**config.mk**
```make
export PLATFORM = ihp-sg13g2
export DESIGN_NAME = fetch_ctrl
export DESIGN_NICKNAME = d
export VERILOG_FILES = /design/src/rtl/fetch_ctrl.sv
export SDC_FILE = /design/constraint.sdc
export NUM_CORES = 1
export LEC_CHECK = 0
export BUFFER_PORTS_ARGS = -buffer_cell sg13g2_buf_4
export CAP_MARGIN = 20
export CORE_MARGIN = 22
export CORE_UTILIZATION = 43
export CTS_CLUSTER_DIAMETER = 30
export CTS_CLUSTER_SIZE = 4
export DETAILED_ROUTE_END_ITERATION = 6
export GPL_TIMING_DRIVEN = 0
export PLACE_DENSITY = 0.87
export SYNTH_ARGS = -nofsm -noshare
export SYNTH_HDL_FRONTEND = slang
export SYNTH_SLANG_ARGS = --single-unit
export TNS_END_PERCENT = 50
```
**constraint.sdc**
```tcl
create_clock -name clk -period 1.1 [get_ports clk]
set_input_delay 0 -clock clk [delete_from_list [all_inputs] [get_ports clk]]
set_output_delay 0 -clock clk [all_outputs]
set_load 0.01 [all_outputs]
```
**src/rtl/fetch_ctrl.sv**
```systemverilog
`default_nettype none
// ============================================================================
// Module   : fetch_ctrl
// Brief    : Fetch-stage sequencing controller: next-PC select, exception entry,
//            rfe return and double-fault halt. Owns IAR, mode and interrupt enable.
// Revision : 1.0 - initial release
// ============================================================================
module fetch_ctrl #(
    parameter logic [4:0] IRQ_VEC  = 5'd2,
    parameter logic [4:0] PRIV_VEC = 5'd3
) (
    input  logic        clk,
    input  logic        rst,
    input  logic        stall,
    input  logic        jump_id,
    input  logic        branch_taken,
    input  logic        jr_id,
    input  logic        rfe_id,
    input  logic [4:0]  vector_if,
    input  logic [4:0]  vector_ex,
    input  logic        irq,
    input  logic [31:0] pc_if,
    input  logic [31:0] pc_ex,
    output logic [1:0]  pc_src,
    output logic        pc_write,
    output logic        rfe,
    output logic        exception,
    output logic [4:0]  vector_no_3,
    output logic [31:0] IAR_pc,
    output logic        s_u,
    output logic        flush_if,
    output logic        flush_id,
    output logic        flush_ex,
    output logic        halted
);

    typedef enum logic [1:0] {
        RUN   = 2'd0,
        DRAIN = 2'd1,
        HALT  = 2'd2
    } state_t;

    state_t      state_q, state_d;
    logic        su_q, ie_q, in_handler_q, sv_su_q, sv_ie_q;
    logic [31:0] iar_q;

    logic        w_take;
    logic        w_do_rfe;
    logic [31:0] w_save_pc;

    always_comb begin
        state_d     = state_q;
        pc_src      = 2'b00;
        pc_write    = 1'b0;
        rfe         = 1'b0;
        exception   = 1'b0;
        vector_no_3 = 5'd0;
        flush_if    = 1'b0;
        flush_id    = 1'b0;
        flush_ex    = 1'b0;
        halted      = 1'b0;
        w_take      = 1'b0;
        w_do_rfe    = 1'b0;
        w_save_pc   = 32'd0;

        if (rst) begin
            // Vector 0 with pc_write loads PC=0 at the reset edge.
            exception = 1'b1;
            pc_write  = 1'b1;
        end else begin
            case (state_q)
                RUN: begin
                    if (vector_ex != 5'd0) begin
                        flush_if  = 1'b1;
                        flush_id  = 1'b1;
                        flush_ex  = 1'b1;
                        if (in_handler_q) begin
                            state_d = HALT;
                        end else begin
                            w_take      = 1'b1;
                            vector_no_3 = vector_ex;
                            w_save_pc   = pc_ex;
                        end
                    end else if ((vector_if != 5'd0) && !stall) begin
                        flush_if = 1'b1;
                        if (in_handler_q) begin
                            flush_id = 1'b1;
                            flush_ex = 1'b1;
                            state_d  = HALT;
                        end else begin
                            w_take      = 1'b1;
                            vector_no_3 = vector_if;
                            w_save_pc   = pc_if;
                        end
                    end else if (rfe_id && !stall && !su_q) begin
                        flush_if = 1'b1;
                        flush_id = 1'b1;
                        if (in_handler_q) begin
                            flush_ex = 1'b1;
                            state_d  = HALT;
                        end else begin
                            w_take      = 1'b1;
                            vector_no_3 = PRIV_VEC;
                            w_save_pc   = pc_ex;
                        end
                    end else if (rfe_id && !stall) begin
                        rfe      = 1'b1;
                        pc_write = 1'b1;
                        flush_if = 1'b1;
                        w_do_rfe = 1'b1;
                    end else if (irq && ie_q && !stall) begin
                        flush_if    = 1'b1;
                        w_take      = 1'b1;
                        vector_no_3 = IRQ_VEC;
                        w_save_pc   = pc_if;
                    end else begin
                        if (jr_id)             pc_src = 2'b11;
                        else if (branch_taken) pc_src = 2'b10;
                        else if (jump_id)      pc_src = 2'b01;
                        pc_write = !stall;
                        flush_if = (pc_src != 2'b00);
                    end

                    if (w_take) begin
                        exception = 1'b1;
                        pc_write  = 1'b1;
                        state_d   = DRAIN;
                    end
                end
                DRAIN: begin
                    // Vector fetch in flight: all events are masked for this cycle.
                    pc_write = !stall;
                    state_d  = RUN;
                end
                default: begin
                    flush_if = 1'b1;
                    flush_id = 1'b1;
                    flush_ex = 1'b1;
                    halted   = 1'b1;
                    state_d  = HALT;
                end
            endcase
        end
    end

    always_ff @(posedge clk) begin
        if (rst) begin
            state_q      <= RUN;
            su_q         <= 1'b1;
            ie_q         <= 1'b0;
            in_handler_q <= 1'b0;
            sv_su_q      <= 1'b1;
            sv_ie_q      <= 1'b0;
            iar_q        <= 32'd0;
        end else begin
            state_q <= state_d;
            if (w_take) begin
                iar_q        <= w_save_pc;
                sv_su_q      <= su_q;
                sv_ie_q      <= ie_q;
                su_q         <= 1'b1;
                ie_q         <= 1'b0;
                in_handler_q <= 1'b1;
            end else if (w_do_rfe) begin
                su_q         <= sv_su_q;
                ie_q         <= sv_ie_q;
                in_handler_q <= 1'b0;
            end
        end
    end

    assign IAR_pc = iar_q;
    assign s_u    = su_q;

endmodule
`default_nettype wire
```
==> run_results.csv, run 1 <==
group,metric,value,unit
sta,drv_fanout,0,
flow_run,maxCapViolCount,0,
place,gp_congestion,0.575,
routing,drt_first_pass_iters,4,
setup_path,worstSetupEndpointType,"flip-flop",
global_routing,busiest_layer,"Metal2",
sta,tightest_slew,0.250,ns
outcome,status,"finished with violations",
setup_path,cp_max_fo,4,
sta,min_period_over_period,1.36,
clock_network,cts_root_buf,"buf_4",
setup_path,setup.worst_path.start_class,"flip-flop",
setup_path,r2r_end,"s_u",
routing,route.detailed.drc,0,
sta,relSlewSlack,0.900,
hold_path,hp-start,"pc_ex[21]",
yosys,synth.distinct_cells,32,
layout,nets,612,
clock_network,htreeDepth,3,
sta,rsz0062_at_grt,"yes",
power_and_ir_drop,leakage,183,nW
die,io_pins,129,
clock_network,cts_buffer_depth,2,
global_routing,grtUsageTotal,0.105,
setup_path,r2r_slack,-0.40,ns
place,post-dp-hpwl,11.2,mm
die,row_count,25,
routing,vias,3461,
setup_path,crit_type,"flip-flop to flip-flop",
global_routing,antenna_found_initial,0,
global_routing,grt_pass1_vias,3118,
clock_network,clock_latency,0.23,ns
die,initial_core_util,0.451,
hold_path,hold_class,"primary input to flip-flop",
layout,drive_above_1_share,0.371,
place,numPortBuffers,128,
routing,drt_iter0_drc,394,
yosys,synthCells,264,
outcome,violations,"setup timing",
yosys,syn_area,4170,um2
setup_path,crit_required,1.21,ns
routing,wl_per_cell,34.4,um
yosys,seq_area_frac_synth,0.458,
layout,final_area,8000,um2
yosys,ys_ff_latch,39,
setup_path,r2r_cells,11,
global_routing,use_metal2,0.293,
hold_path,min_to,"IAR_pc[21]",
routing,vias_per_cell,6.54,
die,die_h,142,um
clock_network,numCtsBuffers,9,
sta,setup_violations,47,
die,taps,0,
yosys,syn_area_per_cell,15.8,um2
power_and_ir_drop,peakVddDrop,9.95,mV
sta,hold_viol_final,0,
setup_path,reg2reg_from,"in_handler_q",
die,die-area,20300,um2
layout,area_delta_synth_final,91.9,%
global_routing,grt_pass1_wl,23.1,mm
setup_path,cp.arrival,1.61,ns
clock_network,tritoncts,"done",
sta,drv_slew,0,
sta,setup_slack,-0.396,ns
layout,antennaDiodeCount,0,
clock_network,path_clk_slew,0.05,ns
global_routing,grt_overflow_total,0,
sta,max_freq,668,MHz
hold_path,hold_path_depth,3,
global_routing,use_metal4,0.00891,
power_and_ir_drop,finalPower,6.97,mW
die,die_x,142,um
global_routing,use_metal3,0.140,
setup_path,startpoint,"in_handler_q",
sta,skew,0.00759,ns
routing,routed_wl,18.2,mm
yosys,yosys_warnings,1,
die,coreArea,9250,um2
clock_network,cts_sinks,39,
sta,fin_crit,1.50,ns
global_routing,grt_max_degree,11,
place,place_area,6460,um2
power_and_ir_drop,power_density,871,nW/um2
routing,drtAntennaViolNets,0,
layout,nFillCells,267,
-- per-layer routing --
metal,wire (um),part of all wire
Metal5,45,0.0025
Metal4,1880,0.10
Metal2,9540,0.52
Metal3,6740,0.37
-- power breakdown --
part	switching (mW)	internal, mW
Clock	0.345	0.303
Combinational	1.51	2.09
Sequential	0.205	2.51
-- worst max-delay path, stage by stage, from the launching register on --
cell	delay, ns
dfrbpq_2	0.20
buf_8	0.08
nand2b_1	0.08
o21ai_1	0.15
buf_2	0.13
nand4_1	0.17
buf_2	0.15
and3_2	0.12
buf_2	0.09
buf_8	0.08
buf_2	0.08
nand2b_1	0.05
-- registers in the layout (all words and copies together), names as in the netlist --
register and cells:
IAR_pc 32, state_q 2, ie_q 1, in_handler_q 1, s_u 1, sv_ie_q 1, sv_su_q 1
-- cell usage after synthesis (all sizes together) --
cell type	count	area share
nor3	7	0.019
tiehi	1	0.0017
a21o	2	0.0061
nor2b	1	0.0022
or2	1	0.0022
and2	9	0.020
nand3b	2	0.0061
a221oi	8	0.028
nor4	3	0.010
and3	3	0.0091
or3	1	0.0030
dfrbpq	39	0.46
nand2	13	0.024
a21oi	11	0.024
a22oi	36	0.094
nand4	29	0.076
nand3	3	0.0065
or4	1	0.0035
inv	20	0.026
nor2	9	0.017
buf	24	0.074
mux2	1	0.0044
nand2b	4	0.0087
o21ai	36	0.078
-- final cells by class --
class | count | area [um2] | share of cell area
Sequential cell | 39 | 1920 | 0.240
Tie cell | 39 | 283 | 0.0354
Inverter | 20 | 111 | 0.0138
Buffer | 22 | 368 | 0.0460
Clock inverter | 1 | 5.44 | 0.000680
Multi-Input combinational cell | 180 | 1860 | 0.232
Timing Repair Buffer | 219 | 3330 | 0.416
Clock buffer | 9 | 131 | 0.0163
-- through the flow --
step	worst slack, ns	hold slack, ns	TNS [ns]	instances	utilization
final	-0.396	0.0161	-12.57	529	0.865
after global routing	-0.428	0.000731	-15.01	529	0.865
after CTS	-0.230	0.000132	-6.44	514	0.817
after detailed placement	-0.565	0.182	-18.68	449	0.698
after global placement	-0.313	0.174	-8.54	430	0.683
after floorplan	-0.0728	0.0787	-0.989	302	-
-- what timing repair did --
item | CTS | global route
hold buffers | 40 | 4
endpoints found under the setup margin | 46 | 51
hold endpoints to repair | 27 | 4
setup buffers | 18 | 10
gates resized for setup | 46 | 37
pin swaps | 29 | 24
-- cells by family (layout without fill, tap and decap cells) --
group                  Yosys count  count (layout)  share of synthesized area
AOI/OAI and AO/OA               93              93                      0.230
and+or+nand+nor                 86              86                      0.206
muxes                            1               1                    0.00435
DFF                             39              39                      0.458
other                            1              39                    0.00174
buffers and inverters           44             271                     0.0997
-- worst max path at each step --
stage                       to  slack, ns  cells past startpoint
floorplan           IAR_pc[10]      -0.07                      9
finish                     s_u      -0.40                     11
global route           sv_su_q      -0.43                     10
detailed placement  IAR_pc[10]      -0.57                     10
global placement    IAR_pc[10]      -0.31                      8
CTS                   pc_write      -0.23                      9
-- cells in the final DEF, fill, tap and decap left out, types with 11 or more instances in the layout --
| master | count |
|---|---|
| dlygate4sd3_1 | 44 |
| nand4_1 | 29 |
| buf_8 | 22 |
| nand2_1 | 11 |
| dfrbpq_1 | 36 |
| tiehi | 39 |
| buf_4 | 144 |
| buf_1 | 24 |
| buf_2 | 11 |
| a22oi_1 | 36 |
| o21ai_1 | 36 |
| inv_1 | 20 |
No activity file was read; power rests on OpenSTA's default activity.
==> run 2, diff against run 1 <==
Settings changed: CELL_PAD_IN_SITES_DETAIL_PLACEMENT set to 1, CELL_PAD_IN_SITES_GLOBAL_PLACEMENT set to 1, CORE_UTILIZATION 43 to 32.
==> run_results.csv, run 2 (synthesized netlist as in run 1, its figures left out) <==
group,metric,value,unit
layout,antennaDiodeCount,0,
setup_path,worstSetupEndpointType,"output port",
routing,route.detailed.drc,0,
power_and_ir_drop,p_comb_frac,0.507,
setup_path,cp.arrival,1.59,ns
setup_path,path_buf_inv,5,
sta,setup_slack,-0.486,ns
power_and_ir_drop,leakage,320,nW
power_and_ir_drop,power.internal,4.80,mW
sta,relSlewSlack,0.902,
setup_path,crit_slowest_cell,"dfrbpq_2",
power_and_ir_drop,finalPower,6.77,mW
routing,vias_per_cell,5.77,
die,coreArea,12900,um2
place,numPortBuffers,128,
power_and_ir_drop,switching_share,0.291,
clock_network,path_clk_slew,0.04,ns
power_and_ir_drop,switching_power,1.97,mW
hold_path,hold_class,"primary input to flip-flop",
layout,final_area,8140,um2
layout,final_common_cell,"buf_4",
routing,wl_per_cell,32.3,um
layout,nets,630,
global_routing,grt_pass1_wl,24.8,mm
global_routing,grtUsageTotal,0.0915,
clock_network,htreeDepth,3,
setup_path,cp_max_fo,4,
die,die-area,25000,um2
sta,rsz0062_at_grt,"yes",
layout,nFillCells,852,
clock_network,tritoncts,"done",
routing,drtAntennaViolNets,0,
clock_network,cts_sinks,39,
setup_path,cpPeakStageDelay,0.20,ns
sta,skew,0.00702,ns
flow_run,maxCapViolCount,0,
layout,drive_above_1_share,0.362,
sta,hold_viol_final,0,
layout,area_delta_synth_final,95.3,%
power_and_ir_drop,peakVddDrop,7.79,mV
sta,drv_slew,0,
die,taps,0,
sta,tightest_slew,0.246,ns
global_routing,grt_max_degree,11,
die,row_count,30,
global_routing,grt_overflow_total,0,
layout,largest_reg_flops,32,
outcome,status,"finished with violations",
routing,drt_iter0_drc,247,
clock_network,clock_latency,0.23,ns
place,place_area,6460,um2
place,post-dp-hpwl,11.9,mm
sta,min_period_over_period,1.44,
die,initial_core_util,0.323,
clock_network,cts_buffer_depth,2,
clock_network,numCtsBuffers,9,
die,die_x,158,um
power_and_ir_drop,p_seq_frac,0.398,
setup_path,critical-path-top-delay-family,"buffers and inverters",
die,die_h,158,um
global_routing,grt_pass1_vias,3290,
outcome,violations,"setup timing",
die,io_pins,129,
setup_path,setup.worst_path.start_class,"flip-flop",
place,dp.cells,449,
setup_path,cp_cell_sequence,"buf_8 -> nand2b_1 -> o21ai_1 -> buf_1 -> nand4_1 -> buf_2 -> buf_8 -> and3_2 -> nand2b_1 -> buf_4",
sta,setup_violations,50,
routing,routed_wl,17.6,mm
power_and_ir_drop,power_density,831,nW/um2
global_routing,antenna_found_initial,0,
setup_path,crit_required,1.10,ns
clock_network,cts_root_buf,"buf_4",
layout,stdcell_count,547,
sta,setup_tns,-16.88,ns
setup_path,crit_type,"flip-flop to output port",
power_and_ir_drop,p_clk_frac,0.095,
sta,max_freq,631,MHz
routing,drt_first_pass_iters,6,
routing,vias,3154,
layout,final_cell_mix,"buf_4, dlygate4sd3_1, buf_1, tiehi, dfrbpq_1",
sta,drv_fanout,0,
sta,fin_crit,1.59,ns
place,place_ws,-0.653,ns
place,gp_congestion,0.561,
==> run 2: power by group through the flow <==
stage | combinational [mW] | sequential, mW | clock, mW
final | 3.43 | 2.69 | 0.642
after global routing | 3.66 | 2.72 | 0.706
after CTS | 3.13 | 2.69 | 0.655
after detailed placement | 2.42 | 2.70 | 0
after global placement | 2.29 | 2.68 | 0
after floorplan | 1.13 | 2.74 | 0
==> run 2: stage by stage <==
stage | utilization | hold slack, ns
global placement | 0.490 | 0.176
global route | 0.631 | 0.00776
CTS | 0.614 | 0.000254
detailed placement | 0.501 | 0.188
floorplan | - | 0.0787
finish | 0.631 | 0.00879
==> run 2: layer usage <==
metal / wire [um] / part of all wire / global-route usage
Metal5: 0 / 0 / 0
Metal4: 586 / 0.033 / 0.00245
Metal3: 6530 / 0.37 / 0.121
Metal2: 10500 / 0.60 / 0.261
==> run 2: path summary, 6_finish.rpt <==
| check | slack (ns) | to | cells past startpoint | from |
|---|---|---|---|---|
| worst max-delay path | -0.49 | pc_write | 10 | in_handler_q |
| worst max register to register | -0.48 | IAR_pc[12] | 12 | in_handler_q |
| worst min register to register | 0.30 | IAR_pc[19] | 2 | IAR_pc[19] |
| worst min-delay path | 0.009 | IAR_pc[11] | 3 | pc_if[11] |
==> run 2: worst min-delay path: cells and delay by family <==
kind,cells,cell delay [ns]
buf+inv,1,0.06
compound gates,2,0.14
==> run 2: area by class of cell <==
class | count | area, um2 | area share
Timing Repair Buffer | 238 | 3480 | 0.427
Sequential cell | 39 | 1910 | 0.235
Multi-Input combinational cell | 180 | 1870 | 0.230
Buffer | 21 | 348 | 0.0428
Tie cell | 39 | 283 | 0.0348
Clock buffer | 9 | 131 | 0.0160
Inverter | 20 | 112 | 0.0138
Clock inverter | 1 | 5.44 | 0.000669
==> run 2: what timing repair did <==
action                                 CTS  global route
hold buffers                            42             2
pin swaps                               37            24
resized for setup                       69            19
setup endpoints to repair               50            52
endpoints found under the hold margin   28             2
setup buffers                           38            17
==> run 3, diff against run 2 <==
Settings changed: HOLD_SLACK_MARGIN set to 0.12.
==> run_results.csv, run 3 (synthesized netlist as in run 1, its figures left out) <==
group,metric,value,unit
routing,vias,3523,
routing,drt_first_pass_iters,4,
die,die_h,158,um
place,place_area,6460,um2
global_routing,grt_overflow_total,0,
routing,route.detailed.drc,0,
layout,largest_reg_flops,32,
place,gp_congestion,0.561,
die,row_count,30,
power_and_ir_drop,power_density,814,nW/um2
global_routing,grt_max_degree,11,
clock_network,cts_sinks,39,
sta,relSlewSlack,0.903,
die,io_pins,129,
setup_path,cp_max_fo,8,
setup_path,r2r_cells,12,
sta,rsz0062_at_grt,"yes",
routing,drtAntennaViolNets,0,
place,place_ws,-0.653,ns
place,dp.cells,449,
layout,drive_above_1_share,0.347,
routing,drt_iter0_drc,297,
setup_path,crit_required,1.21,ns
power_and_ir_drop,finalPower,6.93,mW
sta,drv_fanout,0,
sta,setup_slack,-0.448,ns
layout,stdcell_count,568,
die,taps,0,
sta,fin_crit,1.55,ns
sta,max_freq,646,MHz
routing,wl_per_cell,35.7,um
setup_path,cp.arrival,1.65,ns
global_routing,grt_pass1_vias,3560,
outcome,violations,"setup timing",
place,numPortBuffers,128,
clock_network,path_clk_slew,0.05,ns
sta,tightest_slew,0.242,ns
layout,antennaDiodeCount,0,
power_and_ir_drop,peakVddDrop,20.6,mV
sta,setup_violations,51,
clock_network,cts_root_buf,"buf_4",
global_routing,grt_pass1_wl,28.8,mm
layout,area_delta_synth_final,104,%
die,die-area,25000,um2
layout,final_common_cell,"buf_4",
clock_network,tritoncts,"done",
die,die_x,158,um
global_routing,antenna_found_initial,0,
sta,min_period_over_period,1.41,
sta,hold_viol_final,0,
layout,final_cell_mix,"buf_4, dlygate4sd3_1, buf_1, tiehi, dfrbpq_1",
setup_path,setup.worst_path.start_class,"flip-flop",
routing,vias_per_cell,6.20,
routing,routed_wl,20.3,mm
die,initial_core_util,0.323,
layout,nets,651,
sta,skew,0.00911,ns
place,post-dp-hpwl,11.9,mm
sta,drv_slew,0,
power_and_ir_drop,leakage,298,nW
layout,final_area,8510,um2
die,coreArea,12900,um2
flow_run,maxCapViolCount,0,
clock_network,numCtsBuffers,9,
outcome,status,"finished with violations",
hold_path,hold_path_depth,6,
setup_path,worstSetupEndpointType,"flip-flop",
global_routing,grtUsageTotal,0.107,
clock_network,htreeDepth,3,
hold_path,hold_class,"primary input to flip-flop",
setup_path,crit_type,"flip-flop to flip-flop",
clock_network,cts_buffer_depth,2,
clock_network,clock_latency,0.24,ns
==> run 3: cell count changes in the layout (fill, tap and decap cells not counted) <==
cell,change
buf_1,-1
buf_16,+1
buf_2,+1
buf_4,-2
buf_8,-1
dlygate4sd3_1,+23
inv_1,+1
inv_2,-1
nand2b_1,-1
nand2b_2,+1
==> run 3: power by group <==
part / internal, mW / switching, mW
Clock: 0.303 / 0.371
Combinational: 2.00 / 1.54
Sequential: 2.51 / 0.206
Total: 4.82 / 2.11
==> run 3: critical path, stage by stage, from the launching register on <==
cell	delay, ns
dfrbpq_2	0.20
buf_8	0.08
nand2b_1	0.12
o21ai_1	0.18
buf_1	0.12
nand4_1	0.12
buf_4	0.12
and2_2	0.10
buf_8	0.09
buf_16	0.08
buf_16	0.07
buf_1	0.07
o21ai_1	0.07
==> run 3: routing by layer <==
layer / routed length [um] / vias up / track usage
Metal1: - / 1592 / -
Metal2: 11900 / 1780 / 0.317
Metal3: 7200 / 151 / 0.133
Metal4: 1160 / 0 / 0.00301
Metal5: 0 / - / 0
==> run 3: through the flow <==
stage,hold slack [ns],utilization,setup TNS (ns)
floorplan,0.0787,-,-0.989
global placement,0.176,0.490,-10.72
detailed placement,0.188,0.501,-22.42
CTS,0.149,0.645,-9.28
global route,0.177,0.660,-20.08
finish,0.180,0.660,-16.78
==> run 3: path summary, 6_finish.rpt <==
path / start / to / slack, ns
worst max-delay path: in_handler_q / IAR_pc[21] / -0.45
worst min-delay path: vector_if[0] / state_q[1] / 0.18
worst max register to register: in_handler_q / IAR_pc[21] / -0.45
worst min register to register: IAR_pc[3] / IAR_pc[3] / 0.31
==> run 3: what timing repair did <==
item | CTS | global route
hold endpoints to repair | 34 | 0
resized for setup | 69 | 18
setup buffers | 38 | 13
cloned | 0 | 0
hold buffers | 67 | 0
pin swaps | 37 | 26
setup endpoints to repair | 50 | 52
==> run 3: final cells by class <==
cell class / instances / area [um2]
multi-input cells: 180 / 1870
tie cells: 39 / 283
inverters: 20 / 111
repair buffers: 259 / 3830
fillers: 844 / 4390
plain buffers: 21 / 367
flip-flops and latches: 39 / 1910
clock buffers: 9 / 131
clock inverters: 1 / 5.44
